File: src/rtl/wb_pipe_pkg.sv
// Shared encodings for the writeback bypass pipe: load sizes and load-slot FSM states.
package wb_pipe_pkg;

  localparam int unsigned XLEN_DEF = 64;
  localparam int unsigned RAW_DEF  = 5;

  typedef enum logic [1:0] {
    LS_B = 2'd0,
    LS_H = 2'd1,
    LS_W = 2'd2,
    LS_D = 2'd3
  } load_size_e;

  typedef enum logic [1:0] {
    S_IDLE = 2'd0,
    S_WAIT = 2'd1,
    S_DONE = 2'd2
  } state_e;

endpackage

File: src/rtl/wb_bypass_pipe_if.sv
// EXU / data-bus inputs and forwarding / register-file outputs of the bypass pipe.
interface wb_bypass_pipe_if
  import wb_pipe_pkg::*;
#(
  parameter int unsigned XLEN = XLEN_DEF,
  parameter int unsigned RAW  = RAW_DEF
);

  // EXU side
  logic            exu_valid;
  logic            exu_op_load;
  logic [RAW-1:0]  exu_rd;
  logic            exu_rf_we;
  logic [XLEN-1:0] exu_rd_dat;
  logic [1:0]      exu_load_size;
  logic            exu_load_unsigned;
  logic [2:0]      exu_addr_lo;
  logic            flush;

  // Data-bus load response
  logic            dbus_rvalid;
  logic [XLEN-1:0] dbus_rdata;

  logic            o_stall;

  // Forwarding listener buses
  logic            fwd_exu_op_load;
  logic [RAW-1:0]  fwd_exu_rd;
  logic            fwd_exu_rf_we;
  logic [XLEN-1:0] fwd_exu_rd_dat;

  logic            fwd_lsu_op_load;
  logic [RAW-1:0]  fwd_lsu_rd;
  logic            fwd_lsu_rf_we;
  logic [XLEN-1:0] fwd_lsu_rd_dat;
  logic [XLEN-1:0] fwd_lsu_lsu_dat;

  logic [RAW-1:0]  fwd_wb_rd;
  logic            fwd_wb_rf_we;
  logic [XLEN-1:0] fwd_wb_rd_dat;

  // Register-file write port
  logic            rf_we;
  logic [RAW-1:0]  rf_waddr;
  logic [XLEN-1:0] rf_wdat;

  modport slave (
    input  exu_valid, exu_op_load, exu_rd, exu_rf_we, exu_rd_dat,
           exu_load_size, exu_load_unsigned, exu_addr_lo, flush,
           dbus_rvalid, dbus_rdata,
    output o_stall,
           fwd_exu_op_load, fwd_exu_rd, fwd_exu_rf_we, fwd_exu_rd_dat,
           fwd_lsu_op_load, fwd_lsu_rd, fwd_lsu_rf_we, fwd_lsu_rd_dat, fwd_lsu_lsu_dat,
           fwd_wb_rd, fwd_wb_rf_we, fwd_wb_rd_dat,
           rf_we, rf_waddr, rf_wdat
  );

  modport master (
    output exu_valid, exu_op_load, exu_rd, exu_rf_we, exu_rd_dat,
           exu_load_size, exu_load_unsigned, exu_addr_lo, flush,
           dbus_rvalid, dbus_rdata,
    input  o_stall,
           fwd_exu_op_load, fwd_exu_rd, fwd_exu_rf_we, fwd_exu_rd_dat,
           fwd_lsu_op_load, fwd_lsu_rd, fwd_lsu_rf_we, fwd_lsu_rd_dat, fwd_lsu_lsu_dat,
           fwd_wb_rd, fwd_wb_rf_we, fwd_wb_rd_dat,
           rf_we, rf_waddr, rf_wdat
  );

endinterface

File: src/rtl/load_extend.sv
// Load byte-lane extraction and sign/zero extension from an aligned doubleword.
module load_extend
  import wb_pipe_pkg::*;
#(
  parameter int unsigned XLEN = XLEN_DEF
) (
  input  logic [XLEN-1:0] rdata_i,
  input  logic [1:0]      size_i,
  input  logic            unsigned_i,
  input  logic [2:0]      addr_lo_i,
  output logic [XLEN-1:0] result_o
);

  logic [2:0]      lane_c;
  logic [XLEN-1:0] shifted_c;
  logic            sx_c;

  // Align the addressed lane to bit 0, then extend from the access width
  always_comb begin
    case (load_size_e'(size_i))
      LS_B:    lane_c = addr_lo_i;
      LS_H:    lane_c = {addr_lo_i[2:1], 1'b0};
      LS_W:    lane_c = {addr_lo_i[2], 2'b00};
      default: lane_c = 3'd0;
    endcase
    shifted_c = rdata_i >> {lane_c, 3'b000};
    sx_c      = 1'b0;
    result_o  = shifted_c;
    case (load_size_e'(size_i))
      LS_B: begin
        sx_c     = ~unsigned_i & shifted_c[7];
        result_o = {{(XLEN-8){sx_c}}, shifted_c[7:0]};
      end
      LS_H: begin
        sx_c     = ~unsigned_i & shifted_c[15];
        result_o = {{(XLEN-16){sx_c}}, shifted_c[15:0]};
      end
      LS_W: begin
        sx_c     = ~unsigned_i & shifted_c[31];
        result_o = {{(XLEN-32){sx_c}}, shifted_c[31:0]};
      end
      default: result_o = shifted_c;
    endcase
  end

endmodule

File: src/rtl/wb_bypass_pipe.sv
// LSU and WB pipeline registers feeding the operand-forwarding buses and register-file write port.
module wb_bypass_pipe
  import wb_pipe_pkg::*;
#(
  parameter int unsigned XLEN = XLEN_DEF,
  parameter int unsigned RAW  = RAW_DEF
) (
  input  logic            clk,
  input  logic            rst_n,
  wb_bypass_pipe_if.slave bus
);

  state_e          state_q, state_d;

  logic            lsu_valid_q, lsu_valid_d;
  logic            lsu_rf_we_q, lsu_rf_we_d;
  logic            lsu_op_load_q, lsu_op_load_d;
  logic [RAW-1:0]  lsu_rd_q, lsu_rd_d;
  logic [XLEN-1:0] lsu_rd_dat_q, lsu_rd_dat_d;
  logic [XLEN-1:0] lsu_dat_q, lsu_dat_d;
  logic [1:0]      lsu_size_q, lsu_size_d;
  logic            lsu_unsigned_q, lsu_unsigned_d;
  logic [2:0]      lsu_addr_lo_q, lsu_addr_lo_d;

  logic            wb_valid_q, wb_valid_d;
  logic            wb_rf_we_q, wb_rf_we_d;
  logic [RAW-1:0]  wb_rd_q, wb_rd_d;
  logic [XLEN-1:0] wb_dat_q, wb_dat_d;

  logic            stall_c;
  logic            exu_live_c;
  logic            exu_load_c;
  logic            wb_we_c;
  logic [XLEN-1:0] ext_c;

  load_extend #(.XLEN(XLEN)) u_load_extend (
    .rdata_i    (bus.dbus_rdata),
    .size_i     (lsu_size_q),
    .unsigned_i (lsu_unsigned_q),
    .addr_lo_i  (lsu_addr_lo_q),
    .result_o   (ext_c)
  );

  // Stall while a load sits in LSU without its response; derived only from registers
  assign stall_c    = lsu_valid_q & lsu_op_load_q & (state_q != S_DONE);
  assign exu_live_c = bus.exu_valid & ~bus.flush;
  assign exu_load_c = exu_live_c & bus.exu_op_load;

  // Next-state for the load FSM and the LSU/WB pipeline registers
  always_comb begin
    state_d        = state_q;
    lsu_valid_d    = lsu_valid_q;
    lsu_rf_we_d    = lsu_rf_we_q;
    lsu_op_load_d  = lsu_op_load_q;
    lsu_rd_d       = lsu_rd_q;
    lsu_rd_dat_d   = lsu_rd_dat_q;
    lsu_dat_d      = lsu_dat_q;
    lsu_size_d     = lsu_size_q;
    lsu_unsigned_d = lsu_unsigned_q;
    lsu_addr_lo_d  = lsu_addr_lo_q;
    wb_valid_d     = wb_valid_q;
    wb_rf_we_d     = wb_rf_we_q;
    wb_rd_d        = wb_rd_q;
    wb_dat_d       = wb_dat_q;

    if (!stall_c) begin
      // Flushed or invalid EXU slots enter LSU as bubbles
      lsu_valid_d    = exu_live_c;
      lsu_rf_we_d    = exu_live_c & bus.exu_rf_we;
      lsu_op_load_d  = exu_load_c;
      lsu_rd_d       = bus.exu_rd;
      lsu_rd_dat_d   = bus.exu_rd_dat;
      lsu_size_d     = bus.exu_load_size;
      lsu_unsigned_d = bus.exu_load_unsigned;
      lsu_addr_lo_d  = bus.exu_addr_lo;
      wb_valid_d     = lsu_valid_q;
      wb_rf_we_d     = lsu_rf_we_q;
      wb_rd_d        = lsu_rd_q;
      wb_dat_d       = lsu_op_load_q ? lsu_dat_q : lsu_rd_dat_q;
    end else begin
      // Held LSU instruction must not write twice
      wb_valid_d = 1'b0;
      wb_rf_we_d = 1'b0;
    end

    case (state_q)
      S_IDLE, S_DONE: begin
        if (!stall_c) state_d = exu_load_c ? S_WAIT : S_IDLE;
      end
      S_WAIT: begin
        if (bus.dbus_rvalid) begin
          state_d   = S_DONE;
          lsu_dat_d = ext_c;
        end
      end
      default: state_d = S_IDLE;
    endcase
  end

  // State and pipeline registers
  always_ff @(posedge clk or negedge rst_n) begin
    if (!rst_n) begin
      state_q        <= S_IDLE;
      lsu_valid_q    <= 1'b0;
      lsu_rf_we_q    <= 1'b0;
      lsu_op_load_q  <= 1'b0;
      lsu_rd_q       <= '0;
      lsu_rd_dat_q   <= '0;
      lsu_dat_q      <= '0;
      lsu_size_q     <= 2'd0;
      lsu_unsigned_q <= 1'b0;
      lsu_addr_lo_q  <= 3'd0;
      wb_valid_q     <= 1'b0;
      wb_rf_we_q     <= 1'b0;
      wb_rd_q        <= '0;
      wb_dat_q       <= '0;
    end else begin
      state_q        <= state_d;
      lsu_valid_q    <= lsu_valid_d;
      lsu_rf_we_q    <= lsu_rf_we_d;
      lsu_op_load_q  <= lsu_op_load_d;
      lsu_rd_q       <= lsu_rd_d;
      lsu_rd_dat_q   <= lsu_rd_dat_d;
      lsu_dat_q      <= lsu_dat_d;
      lsu_size_q     <= lsu_size_d;
      lsu_unsigned_q <= lsu_unsigned_d;
      lsu_addr_lo_q  <= lsu_addr_lo_d;
      wb_valid_q     <= wb_valid_d;
      wb_rf_we_q     <= wb_rf_we_d;
      wb_rd_q        <= wb_rd_d;
      wb_dat_q       <= wb_dat_d;
    end
  end

  // x0 is hardwired, so writes to it are dropped at the port
  assign wb_we_c = wb_valid_q & wb_rf_we_q & (|wb_rd_q);

  assign bus.o_stall         = stall_c;

  assign bus.fwd_exu_op_load = bus.exu_op_load;
  assign bus.fwd_exu_rd      = bus.exu_rd;
  assign bus.fwd_exu_rf_we   = bus.exu_valid & bus.exu_rf_we & ~bus.flush;
  assign bus.fwd_exu_rd_dat  = bus.exu_rd_dat;

  assign bus.fwd_lsu_op_load = lsu_op_load_q;
  assign bus.fwd_lsu_rd      = lsu_rd_q;
  assign bus.fwd_lsu_rf_we   = lsu_valid_q & lsu_rf_we_q;
  assign bus.fwd_lsu_rd_dat  = lsu_rd_dat_q;
  assign bus.fwd_lsu_lsu_dat = lsu_dat_q;

  assign bus.fwd_wb_rd       = wb_rd_q;
  assign bus.fwd_wb_rf_we    = wb_we_c;
  assign bus.fwd_wb_rd_dat   = wb_dat_q;

  assign bus.rf_we           = wb_we_c;
  assign bus.rf_waddr        = wb_rd_q;
  assign bus.rf_wdat         = wb_dat_q;

endmodule

File: src/flat_wrapper.sv
// flat-port wrapper written by rule: the top's interface ports become plain ports
module wb_bypass_pipe_flat import wb_pipe_pkg::*;
#(
  parameter int unsigned XLEN = XLEN_DEF,
  parameter int unsigned RAW  = RAW_DEF
)
  (clk, rst_n, bus_exu_valid, bus_exu_op_load, bus_exu_rd, bus_exu_rf_we, bus_exu_rd_dat, bus_exu_load_size, bus_exu_load_unsigned, bus_exu_addr_lo, bus_flush, bus_dbus_rvalid, bus_dbus_rdata, bus_o_stall, bus_fwd_exu_op_load, bus_fwd_exu_rd, bus_fwd_exu_rf_we, bus_fwd_exu_rd_dat, bus_fwd_lsu_op_load, bus_fwd_lsu_rd, bus_fwd_lsu_rf_we, bus_fwd_lsu_rd_dat, bus_fwd_lsu_lsu_dat, bus_fwd_wb_rd, bus_fwd_wb_rf_we, bus_fwd_wb_rd_dat, bus_rf_we, bus_rf_waddr, bus_rf_wdat);
  wb_bypass_pipe_if #(.XLEN(XLEN), .RAW(RAW)) bus_i ();
  input  logic clk;
  input  logic rst_n;
  input wire logic [$bits(bus_i.exu_valid)-1:0] bus_exu_valid;
  input wire logic [$bits(bus_i.exu_op_load)-1:0] bus_exu_op_load;
  input wire logic [$bits(bus_i.exu_rd)-1:0] bus_exu_rd;
  input wire logic [$bits(bus_i.exu_rf_we)-1:0] bus_exu_rf_we;
  input wire logic [$bits(bus_i.exu_rd_dat)-1:0] bus_exu_rd_dat;
  input wire logic [$bits(bus_i.exu_load_size)-1:0] bus_exu_load_size;
  input wire logic [$bits(bus_i.exu_load_unsigned)-1:0] bus_exu_load_unsigned;
  input wire logic [$bits(bus_i.exu_addr_lo)-1:0] bus_exu_addr_lo;
  input wire logic [$bits(bus_i.flush)-1:0] bus_flush;
  input wire logic [$bits(bus_i.dbus_rvalid)-1:0] bus_dbus_rvalid;
  input wire logic [$bits(bus_i.dbus_rdata)-1:0] bus_dbus_rdata;
  output wire logic [$bits(bus_i.o_stall)-1:0] bus_o_stall;
  output wire logic [$bits(bus_i.fwd_exu_op_load)-1:0] bus_fwd_exu_op_load;
  output wire logic [$bits(bus_i.fwd_exu_rd)-1:0] bus_fwd_exu_rd;
  output wire logic [$bits(bus_i.fwd_exu_rf_we)-1:0] bus_fwd_exu_rf_we;
  output wire logic [$bits(bus_i.fwd_exu_rd_dat)-1:0] bus_fwd_exu_rd_dat;
  output wire logic [$bits(bus_i.fwd_lsu_op_load)-1:0] bus_fwd_lsu_op_load;
  output wire logic [$bits(bus_i.fwd_lsu_rd)-1:0] bus_fwd_lsu_rd;
  output wire logic [$bits(bus_i.fwd_lsu_rf_we)-1:0] bus_fwd_lsu_rf_we;
  output wire logic [$bits(bus_i.fwd_lsu_rd_dat)-1:0] bus_fwd_lsu_rd_dat;
  output wire logic [$bits(bus_i.fwd_lsu_lsu_dat)-1:0] bus_fwd_lsu_lsu_dat;
  output wire logic [$bits(bus_i.fwd_wb_rd)-1:0] bus_fwd_wb_rd;
  output wire logic [$bits(bus_i.fwd_wb_rf_we)-1:0] bus_fwd_wb_rf_we;
  output wire logic [$bits(bus_i.fwd_wb_rd_dat)-1:0] bus_fwd_wb_rd_dat;
  output wire logic [$bits(bus_i.rf_we)-1:0] bus_rf_we;
  output wire logic [$bits(bus_i.rf_waddr)-1:0] bus_rf_waddr;
  output wire logic [$bits(bus_i.rf_wdat)-1:0] bus_rf_wdat;
  assign bus_i.exu_valid = bus_exu_valid;
  assign bus_i.exu_op_load = bus_exu_op_load;
  assign bus_i.exu_rd = bus_exu_rd;
  assign bus_i.exu_rf_we = bus_exu_rf_we;
  assign bus_i.exu_rd_dat = bus_exu_rd_dat;
  assign bus_i.exu_load_size = bus_exu_load_size;
  assign bus_i.exu_load_unsigned = bus_exu_load_unsigned;
  assign bus_i.exu_addr_lo = bus_exu_addr_lo;
  assign bus_i.flush = bus_flush;
  assign bus_i.dbus_rvalid = bus_dbus_rvalid;
  assign bus_i.dbus_rdata = bus_dbus_rdata;
  assign bus_o_stall = bus_i.o_stall;
  assign bus_fwd_exu_op_load = bus_i.fwd_exu_op_load;
  assign bus_fwd_exu_rd = bus_i.fwd_exu_rd;
  assign bus_fwd_exu_rf_we = bus_i.fwd_exu_rf_we;
  assign bus_fwd_exu_rd_dat = bus_i.fwd_exu_rd_dat;
  assign bus_fwd_lsu_op_load = bus_i.fwd_lsu_op_load;
  assign bus_fwd_lsu_rd = bus_i.fwd_lsu_rd;
  assign bus_fwd_lsu_rf_we = bus_i.fwd_lsu_rf_we;
  assign bus_fwd_lsu_rd_dat = bus_i.fwd_lsu_rd_dat;
  assign bus_fwd_lsu_lsu_dat = bus_i.fwd_lsu_lsu_dat;
  assign bus_fwd_wb_rd = bus_i.fwd_wb_rd;
  assign bus_fwd_wb_rf_we = bus_i.fwd_wb_rf_we;
  assign bus_fwd_wb_rd_dat = bus_i.fwd_wb_rd_dat;
  assign bus_rf_we = bus_i.rf_we;
  assign bus_rf_waddr = bus_i.rf_waddr;
  assign bus_rf_wdat = bus_i.rf_wdat;
  wb_bypass_pipe #(.XLEN(XLEN), .RAW(RAW)) u_core (.clk(clk), .rst_n(rst_n), .bus(bus_i));
endmodule
File: config.mk
export PLATFORM = ihp-sg13g2
export DESIGN_NAME = wb_bypass_pipe_flat
export DESIGN_NICKNAME = d
export VERILOG_FILES = /design/src/rtl/wb_pipe_pkg.sv /design/src/rtl/wb_bypass_pipe_if.sv /design/src/rtl/load_extend.sv /design/src/rtl/wb_bypass_pipe.sv /design/src/flat_wrapper.sv
export SDC_FILE = /design/constraint.sdc
export NUM_CORES = 1
export LEC_CHECK = 0
export ABC_AREA = 1
export BUFFER_PORTS_ARGS = -buffer_cell sg13g2_buf_2
export CAP_MARGIN = 20
export CORE_MARGIN = 18
export CORE_UTILIZATION = 40
export CTS_BUF_LIST = sg13g2_buf_4 sg13g2_buf_8
export DETAILED_ROUTE_END_ITERATION = 16
export MAX_ROUTING_LAYER = Metal4
export PLACE_DENSITY = 0.67
export SYNTH_ARGS = -nofsm -noshare
export SYNTH_HDL_FRONTEND = slang
export SYNTH_SLANG_ARGS = --single-unit
File: constraint.sdc
create_clock -name clk -period 3.9 [get_ports clk]
set_input_delay 0.195 -clock clk [delete_from_list [all_inputs] [get_ports clk]]
set_output_delay 0.195 -clock clk [all_outputs]
set_load 0.005 [all_outputs]
======== After elaboration in Yosys (flattened, before gate mapping) ========
Index checks and enable logic that the tools add are counted.
storage, ports and cells
  output and inout port bits .............. 347
  word-level logic and storage cells ...... 52
  bits in registers ....................... 215
  input port bits ......................... 146
operators by class
  equal/unequal tests ..................... 7
  reduce and logical (&&, ||, !) cells .... 6
  multiplexer cells ....................... 9
  shift operators ......................... 1
  bitwise gates (word level) .............. 15
operators by type and width
  operator                                                               count
  64-bit case mux with 3 select lines                                    1
  64-bit two-way mux                                                     1
  64-bit by 6-bit >> shifter with 64-bit output                          1
  1-bit AND                                                              13
  3-bit case mux with 3 select lines                                     1
  2-bit != test, second input constant                                   3
  5-bit OR reduction                                                     1
  2-bit by 1-bit equality test with 1-bit output, second input constant  2
  2-bit equality test, second input constant                             2
  2-bit zero test                                                        2
  2-bit two-way mux                                                      2
  2-bit case mux with 2 select lines                                     1
  2-bit AND reduction                                                    2
  1-bit two-way mux                                                      3
  1-bit inverter                                                         2
  2-bit OR reduction                                                     1

======== Depth between registers and ports, before layout ========
Gate-level depths: netlist (run 1).
  depth after elaboration ................. 6
  gate-level depth with buffers ........... 15
  depth with buffers taken out ............ 12

======== Modules after synthesis ========
From an unflattened synthesis (run 1), not the netlist that was laid out.
unflattened totals
  cell total of the unflattened synthesis .. 1753
  area, all modules ....................... 23320.4 um^2
by module, submodules not included
  module          times used  sequential area each (um^2)  area an instance (um^2)  cells an instance
  wb_bypass_pipe  1           10532.6                      19405.0                  1295
  load_extend     1           0.0                          3915.4                   458

======== Worst setup path after synthesis (run 1) ========
OpenSTA, ideal clock, no wires.
  path type ............................... register to register
  start ................................... register u_core.lsu_size_q[1]
  end ..................................... register u_core.lsu_dat_q[17] (netlist: u_core.bus.fwd_lsu_lsu_dat[17])
  period minus slack after synthesis ...... 1.276 ns
  cell stages (with the launch flop) ...... 16
  slack ................................... 2.624 ns
  library setup time ...................... 0.118 ns
  buffers on the path ..................... 4
  data required time ...................... 3.782 ns
  data arrival time ....................... 1.159 ns
  path through ............................ dfrbpq_1 > buf_8 > inv_4 > nand2_2 > nor2_1 > buf_4 > nor2_1 > nor3_1 > nor2_2 > nand2_2 > nand2_2 > buf_8 > nand2_2 > buf_8 > nor2b_2 > nor2_2
on the way
  word-level cells in the longest chain between the ends .. 5
  elaborated cells on any way between the ends .. 8
  those cells by class .................... 2 x eq/ne; 1 x shift; 2 x mux; 2 x bitwise; 1 x reduce/logical
ends and longest elaborated chain
  item                                           line                                  source
  from (decl)                                    wb_bypass_pipe.sv:21                  logic [1:0] lsu_size_q, lsu_size_d;
  from (signal assigned)                         wb_bypass_pipe.sv:125                 lsu_size_q <= lsu_size_d;
  2-bit equality test (tied with other cells)    load_extend.sv:20, load_extend.sv:29
  3-bit case mux with 3 select lines             load_extend.sv:20                     case (load_size_e'(size_i))
  64-bit by 6-bit >> shifter with 64-bit output  load_extend.sv:26                     shifted_c = rdata_i >> {lane_c, 3'b000};
  1-bit AND, on equally long branches            load_extend.sv:35, load_extend.sv:31
  64-bit case mux with 3 select lines (*)        load_extend.sv:29                     case (load_size_e'(size_i))
  to (signal assigned)                           wb_bypass_pipe.sv:124                 lsu_dat_q <= lsu_dat_d;
  to (decl)                                      wb_bypass_pipe.sv:20                  logic [XLEN-1:0] lsu_dat_q, lsu_dat_d;
Mark *: on every way between the ends. The rest lies on a longest branch, timed or not.
A chain may end at the register's enable or synchronous reset.

======== Worst setup path after layout (run 1) ========
  start ................................... register u_core.lsu_size_q[0]
  end ..................................... register u_core.lsu_dat_q[61] (netlist: u_core.bus.fwd_lsu_lsu_dat[61])
on the way
  word-level cells in the longest chain between the ends .. 5
  elaborated cells on any way between the ends .. 9
  those cells by class .................... 2 x eq/ne; 1 x shift; 2 x mux; 3 x bitwise; 1 x reduce/logical
ends and longest elaborated chain
  item                                           line
  2-bit equality test (tied with other cells)    load_extend.sv:20, load_extend.sv:29
  3-bit case mux with 3 select lines             load_extend.sv:20
  64-bit by 6-bit >> shifter with 64-bit output  load_extend.sv:26
  1-bit AND, on equally long branches            load_extend.sv:39, load_extend.sv:31, load_extend.sv:35
  64-bit case mux with 3 select lines (*)        load_extend.sv:29
Marks and branches as above.

==> reports/results.txt, run 1 <==
initial antenna violation count -> 0
number of cells on the worst reg-to-reg path -> 14
max-cap viol count -> 0
post-cts repair resize count -> 0
Worst EP required -> 4.06 ns
critical hold path startpoint -> bus_exu_rd_dat[58]
total gr overflow -> 0
commonest non-fill, non-tap cell in the layout -> buf_2
Total GRT Usage -> 14.4%
Avg Inst Size Synth -> 14.8 µm²
synthesized flop and latch total -> 215
CP Cell Sequence -> inv_1, nand2_2, nor2_1, buf_1, nand2_2, nand3_1, nand3_1, nand2_2, nand2_2, nand2_2, buf_1, buf_1, nor2_2, nor2b_2
RR Endpoint -> u_core.bus.fwd_lsu_lsu_dat[61]
crit-path most repeated cell -> nand2_2
min Tclk post-route -> 2.15 ns
first-pass iteration count of the detailed router -> 4
Iter 0 DRT Violations -> 554
Pwr Density -> 230 mW/mm²
Layout Utilization -> 48.8%
hold path cells -> 3
crit share post-route -> 55.1%
CTS Root Cell -> buf_8
Worst-Skew Late Latency -> 0.28 ns
pins over their fanout limit -> 0
Area growth syn-to-layout -> 21.1%
Max Freq -> 465 MHz
worst-path maximum fanout -> 8
Row Count -> 61
CP Launch Type -> flop
core area -> 0.0535 mm²
DRT Wirelength -> 59,300 µm
synthesized net count -> 1,607
vias per cell -> 5.71
LEAKAGE -> 1.86 µW
Clock Skew -> 0.0153 ns
die area -> 0.0719 mm²
die outline width -> 268 µm
largest net degree at the start of global routing -> 9
Post-Syn Instances -> 1,461
share of layout cells above drive strength 1 -> 32.7%
Yosys Warn Count -> 1
WP data arrival -> 2.31 ns
first-pass GRT wire length -> 86,100 µm
VDD IR max -> 3.11 mV
number of vias in the routed layout -> 11,000
Least-Margin Pin Slew -> 0.397 ns
CP Class -> flop to flop
GPL Wtd Cong -> 0.756
CP peak stage delay -> 0.29 ns
DP Wirelength -> 50,200 µm
slowest CP cell -> buf_1
wire per inst -> 30.9 µm
Final setup viols -> 0
HP Class -> input port to flop
Starting Density -> 40.3%
NumNets Final -> 2,063
fin. max-slew vios -> 0
clk slew on worst S/H paths -> 0.04 ns
Fillers -> 3,220
Fin Hold WS -> 0.0810 ns
status -> completed
CTS tree -> done
final setup TNS -> 0 ns
Top FF cell, synth -> dfrbpq_1
Slew headroom -> 84.2%
worst r2r src -> u_core.lsu_size_q[0]
Setup crit end kind -> flop
RSZ-0062 raised after global routing -> false
n_diodes -> 0
vias in the first global route -> 11,400
I/O pin cnt -> 493
most frequent cells in the layout -> buf_2 (494), nand2_1 (241), dfrbpq_1 (215), o21ai_1 (177), buf_1 (157)
Fin. Hold Viols -> 0
clock buffer depth -> 3
CTS Sinks -> 215
Hold Buf Count CTS -> 0
unique cell type count in the Yosys netlist -> 27
drc violations -> 0
total CTS buffers -> 32
internal reg-to-reg setup slack -> 1.75 ns
sequential fraction of the synthesis area -> 48.9%
# Taps -> 0
Routed Antenna Nets -> 0
H-tree Lvls -> 2
Port Buffer Count -> 492
Min-Delay Endpoint -> u_core.bus.fwd_lsu_rd_dat[58]
Netlist Area Pre-Place -> 0.0216 mm²
Die H -> 268 µm
postcts setup bufs -> 0
critical path: cells and delay by family (launching register included):
family                 cells  cell delay, ns
AND/OR/NAND/NOR           10            0.97
flip-flops                 1            0.20
buffers and inverters      4            0.83
where the power goes:
part           internal [µW]  switching [µW]  total, µW
registers               3430             242       3680
clock network            624             550       1180
logic                    611             553       1160
cell usage after synthesis (7+ instances only):
cell type  count  area, µm²
a21o_1         9        114
nand2_1      241       1750
nor2b_2       38        483
a22oi_1        7       75.9
nand2b_1      45        408
dfrbpq_1     215      10500
a21oi_1       48        435
inv_1        118        642
nor3_1        17        154
buf_4          7        102
buf_8          7        165
a221oi_1       7        102
buf_2         16        145
o21ai_1      177       1610
nor2_2        47        512
nand2_2       10        109
buf_1        199       1440
nand3_1       85        771
mux2_1        68       1230
nor2_1        88        639
registers in the layout, indices dropped and copies added, names as in the netlist:
name,cells
u_core.lsu_size_q,2
u_core.bus.fwd_lsu_rd_dat,64
u_core.bus.fwd_lsu_rd,5
u_core.wb_rf_we_q,1
u_core.bus.fwd_lsu_lsu_dat,64
u_core.lsu_addr_lo_q,3
u_core.lsu_rf_we_q,1
u_core.wb_valid_q,1
u_core.bus.fwd_wb_rd_dat,64
u_core.bus.fwd_lsu_op_load,1
u_core.state_q,2
u_core.bus.fwd_wb_rd,5
u_core.lsu_valid_q,1
u_core.lsu_unsigned_q,1
cell families after synthesis:
family / after synthesis / synth area share (%)
compound gates: 250 / 11.0
mux: 68 / 5.72
flops: 215 / 48.9
simple gates: 578 / 22.7
buf+inv: 350 / 11.7
per-layer routing:
| metal | global-route usage, % | routed length [µm] |
|---|---|---|
| Metal2 | 25.1 | 30300 |
| Metal3 | 17.1 | 27500 |
| Metal4 | 0.132 | 1480 |
| Metal5 | - | 0 |
cell type report:
type | count | area [µm²] | share of cell area (%)
flip-flops and latches | 215 | 10500 | 40.3
multi-input cells | 896 | 8500 | 32.6
repair buffers | 651 | 5620 | 21.5
clock buffers | 33 | 778 | 2.98
inverters | 121 | 671 | 2.57
clock inverters | 1 | 5.44 | 0.0208
stage by stage:
stage / setup slack, ns / power, µW / instances / area [µm²]
5_1_grt: 1.59 / 6280 / 1917 / 26100
4_1_cts: 1.79 / 6060 / 1917 / 26100
3_3_place_gp: 1.90 / 4870 / 1883 / 25300
6_report: 1.75 / 6020 / 1917 / 26100
2_1_floorplan: 2.62 / 4200 / 1461 / 21600
3_5_place_dp: 1.82 / 4880 / 1883 / 25300
worst max-delay path by stage:
stage | from | cells after the start | slack (ns) | endpoint
after global placement | u_core.lsu_size_q[1] | 14 | 1.90 | u_core.bus.fwd_lsu_lsu_dat[59]
final | u_core.lsu_size_q[0] | 14 | 1.75 | u_core.bus.fwd_lsu_lsu_dat[61]
after global routing | u_core.lsu_size_q[0] | 14 | 1.59 | u_core.bus.fwd_lsu_lsu_dat[62]
after detailed placement | u_core.lsu_size_q[0] | 14 | 1.82 | u_core.bus.fwd_lsu_lsu_dat[61]
after CTS | u_core.lsu_size_q[0] | 14 | 1.79 | u_core.bus.fwd_lsu_lsu_dat[61]
after floorplan | u_core.lsu_size_q[1] | 15 | 2.62 | u_core.bus.fwd_lsu_lsu_dat[17]
No activity file was read; power rests on OpenSTA's default activity.
==> run 2: changes to the inputs <==
Clock period 3.9 ns to 2.22 ns, I/O delays scaled along.
==> run 2 against run 1 <==
Combinational power up 84%. Sequential share of layout area fell by 1.7 points. Worst setup slack worse by 1.3 ns. Via count is 4.8% higher. Critical path depth shrank 2. Clock power rose by 74%. Clock-buffer cell count stayed put. Die area did not move. Register-to-register slack got worse by 1.3 ns. Non-clock buffer count rose by 76. Maximum frequency increased by 21%. Largest cell class unchanged.
==> reports/results.txt, run 2 (synthesized netlist as in run 1, its figures left out) <==
Iter 0 DRT Violations -> 728 (was 554)
Fin. Hold Viols -> 0 (unchanged)
Starting Density -> 40.3% (unchanged)
most frequent cells in the layout -> buf_2 (503), nand2_1 (241), dfrbpq_1 (215), o21ai_1 (177), buf_1 (159) (was buf_2 (494), nand2_1 (241), dfrbpq_1 (215), o21ai_1 (177), buf_1 (157))
Max Freq -> 564 MHz (was 465 MHz)
fin. max-slew vios -> 0 (unchanged)
CP Class -> flop to flop (unchanged)
die area -> 0.0719 mm² (unchanged)
total gr overflow -> 0 (unchanged)
clock buffer depth -> 3 (unchanged)
DRT Wirelength -> 61,000 µm (was 59,300 µm)
LEAKAGE -> 1.82 µW (was 1.86 µW)
Bufs and invs on worst path -> 2 (was 4)
pins over their fanout limit -> 0 (unchanged)
H-tree Lvls -> 2 (unchanged)
crit share post-route -> 79.9% (was 55.1%)
design area -> 0.0273 mm² (was 0.0261 mm²)
CP Launch Type -> flop (unchanged)
Fin Hold WS -> 0.0257 ns (was 0.0810 ns)
core area -> 0.0535 mm² (unchanged)
crit-path most repeated cell -> nand2_2 (unchanged)
Port Buffer Count -> 492 (unchanged)
CTS tree -> done (unchanged)
first-pass GRT wire length -> 89,000 µm (was 86,100 µm)
Least-Margin Pin Slew -> 0.252 ns (was 0.397 ns)
wire per inst -> 30.6 µm (was 30.9 µm)
# Taps -> 0 (unchanged)
share of layout cells above drive strength 1 -> 32.0% (was 32.7%)
CTS Sinks -> 215 (unchanged)
WL Metal3 -> 27,600 µm (was 27,500 µm)
Layout Utilization -> 51.0% (was 48.8%)
status -> completed (unchanged)
placed cell area -> 0.0254 mm² (was 0.0253 mm²)
vias per cell -> 5.76 (was 5.71)
Setup crit end kind -> flop (unchanged)
Row Count -> 61 (unchanged)
worst-path maximum fanout -> 8 (unchanged)
post-cts repair resize count -> 0 (unchanged)
Die H -> 268 µm (unchanged)
slowest CP cell -> dfrbpq_1 (was buf_1)
first-pass iteration count of the detailed router -> 5 (was 4)
final setup TNS -> 0 ns (unchanged)
max-cap viol count -> 0 (unchanged)
Post-Layout Cell Count -> 1,993 (was 1,917)
CP Cell Sequence -> inv_4, nand2_2, nor2_1, nand2_2, nand3_1, nand3_1, nand2_2, nand2_2, nand2_2, buf_1, nor2_2, nor2b_2 (was inv_1, nand2_2, nor2_1, buf_1, nand2_2, nand3_1, nand3_1, nand2_2, nand2_2, nand2_2, buf_1, buf_1, nor2_2, nor2b_2)
max layer used -> Metal4 (unchanged)
min Tclk post-route -> 1.77 ns (was 2.15 ns)
WP data arrival -> 1.94 ns (was 2.31 ns)
vias in the first global route -> 11,600 (was 11,400)
DP Wirelength -> 50,600 µm (was 50,200 µm)
Final setup viols -> 0 (unchanged)
n_diodes -> 0 (unchanged)
cell family with most CP delay -> simple AND/OR/NAND/NOR gates (unchanged)
clk slew on worst S/H paths -> 0.03 ns (was 0.04 ns)
number of vias in the routed layout -> 11,500 (was 11,000)
placed insts -> 1,895 (was 1,883)
largest net degree at the start of global routing -> 9 (unchanged)
Metal4 wire len -> 2470 µm (was 1480 µm)
NumNets Final -> 2,139 (was 2,063)
Worst EP required -> 2.38 ns (was 4.06 ns)
commonest non-fill, non-tap cell in the layout -> buf_2 (unchanged)
CP peak stage delay -> 0.25 ns (was 0.29 ns)
die outline width -> 268 µm (unchanged)
CTS Root Cell -> buf_8 (unchanged)
Pwr Density -> 390 mW/mm² (was 230 mW/mm²)
GPL Wtd Cong -> 0.762 (was 0.756)
Clock Skew -> 0.0184 ns (was 0.0153 ns)
Slew headroom -> 89.9% (was 84.2%)
initial antenna violation count -> 0 (unchanged)
Routed Antenna Nets -> 0 (unchanged)
Area growth syn-to-layout -> 26.5% (was 21.1%)
RSZ-0062 raised after global routing -> false (unchanged)
HP Class -> input port to flop (unchanged)
Total GRT Usage -> 14.9% (was 14.4%)
drc violations -> 0 (unchanged)
total CTS buffers -> 32 (unchanged)
Worst-Skew Late Latency -> 0.28 ns (about the same)
VDD IR max -> 7.45 mV (was 3.11 mV)
I/O pin cnt -> 493 (unchanged)
wl on Metal2 -> 30,900 µm (was 30,300 µm)
Fillers -> 3,109 (was 3,220)
run 2: changes by cell type in the layout (fill, tap and decap cells not counted):
cell	delta
buf_2	+9
buf_1	+2
buf_8	+1
dlygate4sd3_1	+64
run 2: area by class of cell:
| cell class | count | area [µm²] | area share (%) |
|---|---|---|---|
| inverters | 121 | 671 | 2.46 |
| clock inverters | 1 | 5.44 | 0.0200 |
| repair buffers | 727 | 6790 | 24.9 |
| multi-input cells | 896 | 8500 | 31.2 |
| flip-flops and latches | 215 | 10500 | 38.6 |
| clock buffers | 33 | 778 | 2.85 |
run 2: power breakdown:
part	internal (µW)	switching, µW
clock network	1100	953
registers	6030	412
logic	1140	997
run 2: worst paths after layout:
kind                                            from                              to  slack, ns  cells after the start
worst min-delay path              bus_exu_rd_dat[50]   u_core.bus.fwd_lsu_rd_dat[50]       0.03                      3
worst max-delay path            u_core.lsu_size_q[1]  u_core.bus.fwd_lsu_lsu_dat[59]       0.45                     12
min in group asynchronous                      rst_n  u_core.bus.fwd_lsu_lsu_dat[58]       0.11                      1
worst max register to register  u_core.lsu_size_q[1]  u_core.bus.fwd_lsu_lsu_dat[59]       0.45                     12
max in group asynchronous                      rst_n   u_core.bus.fwd_lsu_rd_dat[25]       1.33                      5
worst min register to register    u_core.lsu_valid_q               u_core.wb_valid_q       0.29                      2
run 2: worst min-delay path: cells and delay by family:
kind                   cells  cell delay [ns]
AO/OA/AOI/OAI              1             0.05
buffers and inverters      1             0.06
AND/OR/NAND/NOR            1             0.04
run 2: metrics by stage:
stage                     total power [µW]  setup WS [ns]
after floorplan                       7370          0.944
after global placement                8560          0.470
after detailed placement              8580          0.492
after CTS                            10700          0.479
after global routing                 11100          0.270
final                                10600          0.446
run 2: layer usage:
layer,global-route usage (%),vias to the layer above
Metal2,26.4,5356
Metal3,17.3,318
Metal4,0.156,0
Metal5,-,-
Metal1,-,5803
run 2: timing repair:
action                    CTS  global route
hold endpoints to repair   53            11
setup buffers               0             0
hold buffers               53            11
==> run 3: changes to the inputs <==
Clock period 2.22 ns to 1.65 ns, I/O delays scaled along.
==> run 3 against run 2 <==
Non-clock buffer count grew 43. Routed wire length rose by 1.3%. Critical path depth increased by 2. Final area increased by 2.1%. Critical path type unchanged.
==> reports/results.txt, run 3 (synthesized netlist as in run 1, its figures left out) <==
max-cap viol count -> 0 (unchanged)
postcts setup bufs -> 0 (unchanged)
RSZ-0062 raised after global routing -> false (unchanged)
final setup TNS -> 0 ns (unchanged)
CTS Root Cell -> buf_8 (unchanged)
number of vias in the routed layout -> 11,500 (about the same)
GPL Wtd Cong -> 0.757 (was 0.762)
DP Wirelength -> 50,900 µm (was 50,600 µm)
initial antenna violation count -> 0 (unchanged)
I/O pin cnt -> 493 (unchanged)
wire per inst -> 30.4 µm (was 30.6 µm)
first-pass GRT wire length -> 89,100 µm (was 89,000 µm)
vias in the first global route -> 11,800 (was 11,600)
Area growth syn-to-layout -> 29.2% (was 26.5%)
Port Buffer Count -> 492 (unchanged)
Worst EP required -> 1.82 ns (was 2.38 ns)
H-tree Lvls -> 2 (unchanged)
die area -> 0.0719 mm² (unchanged)
Row Count -> 61 (unchanged)
CTS tree -> done (unchanged)
Max Freq -> 654 MHz (was 564 MHz)
fin. max-slew vios -> 0 (unchanged)
WL Metal3 -> 28,200 µm (was 27,600 µm)
clock buffer depth -> 3 (unchanged)
design area -> 0.0278 mm² (was 0.0273 mm²)
Clock Skew -> 0.0212 ns (was 0.0184 ns)
Least-Margin Pin Slew -> 0.250 ns (was 0.252 ns)
Final setup viols -> 0 (unchanged)
worst-path maximum fanout -> 8 (unchanged)
Setup crit end kind -> flop (unchanged)
status -> completed (unchanged)
Metal4 wire len -> 1490 µm (was 2470 µm)
die outline width -> 268 µm (unchanged)
Worst-Skew Late Latency -> 0.29 ns (was 0.28 ns)
first-pass iteration count of the detailed router -> 5 (unchanged)
vias per cell -> 5.63 (was 5.76)
min Tclk post-route -> 1.53 ns (was 1.77 ns)
HP Class -> input port to flop (unchanged)
CTS Sinks -> 215 (unchanged)
DRT Wirelength -> 61,800 µm (was 61,000 µm)
most frequent cells in the layout -> buf_2 (506), nand2_1 (240), dfrbpq_1 (214), o21ai_1 (177), buf_1 (175) (was buf_2 (503), nand2_1 (241), dfrbpq_1 (215), o21ai_1 (177), buf_1 (159))
max layer used -> Metal4 (unchanged)
Slew headroom -> 90.0% (was 89.9%)
share of layout cells above drive strength 1 -> 32.1% (was 32.0%)
LEAKAGE -> 1.80 µW (was 1.82 µW)
total CTS buffers -> 32 (unchanged)
total gr overflow -> 0 (unchanged)
commonest non-fill, non-tap cell in the layout -> buf_2 (unchanged)
CP Launch Type -> flop (unchanged)
wl on Metal2 -> 32,100 µm (was 30,900 µm)
Final Total Pwr -> 14,400 µW (was 10,600 µW)
placed insts -> 1,926 (was 1,895)
Routed Antenna Nets -> 0 (unchanged)
CP Class -> flop to flop (unchanged)
# Taps -> 0 (unchanged)
placed cell area -> 0.0258 mm² (was 0.0254 mm²)
crit share post-route -> 92.7% (was 79.9%)
VDD IR max -> 9.31 mV (was 7.45 mV)
Total GRT Usage -> 14.9% (about the same)
core area -> 0.0535 mm² (unchanged)
pins over their fanout limit -> 0 (unchanged)
Starting Density -> 40.3% (unchanged)
n_diodes -> 0 (unchanged)
Pwr Density -> 517 mW/mm² (was 390 mW/mm²)
Post-Layout Cell Count -> 2,036 (was 1,993)
clk slew on worst S/H paths -> 0.03 ns (about the same)
WP data arrival -> 1.70 ns (was 1.94 ns)
drc violations -> 0 (unchanged)
NumNets Final -> 2,182 (was 2,139)
Iter 0 DRT Violations -> 577 (was 728)
Fin. Hold Viols -> 0 (unchanged)
largest net degree at the start of global routing -> 9 (unchanged)
Die H -> 268 µm (unchanged)
[run 3: cell count changes in the layout (fill, tap and decap cells not counted), moves of 3 or more]
cell,change
buf_1,+16
buf_4,+6
dlygate4sd3_1,+12
buf_8,+6
buf_2,+3
[run 3: routing by layer]
metal   global-route usage (%)  up-vias
Metal1                       -     5897
Metal4                  0.0778        0
Metal3                    17.7      265
Metal2                    26.2     5309
Metal5                       -        -
[run 3: layout make-up]
| class | count | area (µm²) |
|---|---|---|
| Clock buffer | 33 | 778 |
| Clock inverter | 1 | 5.44 |
| Fill cell | 3040 | 25600 |
| Inverter | 121 | 671 |
| Multi-Input combinational cell | 896 | 8500 |
| Sequential cell | 215 | 10500 |
| Timing Repair Buffer | 770 | 7350 |
[run 3: worst max-delay path: stages, from the launching register on]
cell and delay (ns):
dfrbpq_2 0.24, nor2_2 0.06, nand2_2 0.06, buf_1 0.16, nand2_1 0.08, nand2_1 0.07
nor2_1 0.05, nor2_2 0.06, nand2_2 0.06, nand2_2 0.05, buf_4 0.12, buf_1 0.17
nand3_1 0.13, nor2_2 0.07, nor2b_2 0.03
[run 3: stage by stage]
stage	worst slack, ns	utilization (%)	hold slack [ns]
final	0.121	52.1	0.0314
after global routing	0.00772	52.1	0.00346
after CTS	0.0382	52.1	0.0103
after detailed placement	0.0517	48.3	0.253
after global placement	0.127	48.3	0.253
after floorplan	0.374	-	0.180
[run 3: repair_timing]
| action | 4_1_cts | 5_1_grt |
|---|---|---|
| endpoints found under the hold margin | 76 | 0 |
| hold buffers | 76 | 0 |
| setup endpoints to repair | 0 | 36 |
| resized for setup | 0 | 2 |
[run 3: path summary, 6_finish.rpt]
kind	startpoint	end	slack (ns)	cells after the start
hold reg to reg	u_core.lsu_valid_q	u_core.wb_valid_q	0.29	2
setup / recovery	u_core.lsu_size_q[1]	u_core.bus.fwd_lsu_lsu_dat[60]	0.12	14
setup reg to reg	u_core.lsu_size_q[1]	u_core.bus.fwd_lsu_lsu_dat[60]	0.12	14
min in group asynchronous	rst_n	u_core.bus.fwd_wb_rd_dat[7]	0.10	1
hold / removal	bus_exu_rd[4]	u_core.bus.fwd_lsu_rd[4]	0.03	2
max in group asynchronous	rst_n	u_core.bus.fwd_lsu_rd_dat[25]	1.01	3
[run 3: power breakdown]
part | switching [µW] | total [µW] | internal [µW]
Combinational | 1350 | 2930 | 1580
Clock | 1300 | 2780 | 1480
Sequential | 569 | 8690 | 8120
Total | 3220 | 14400 | 11200
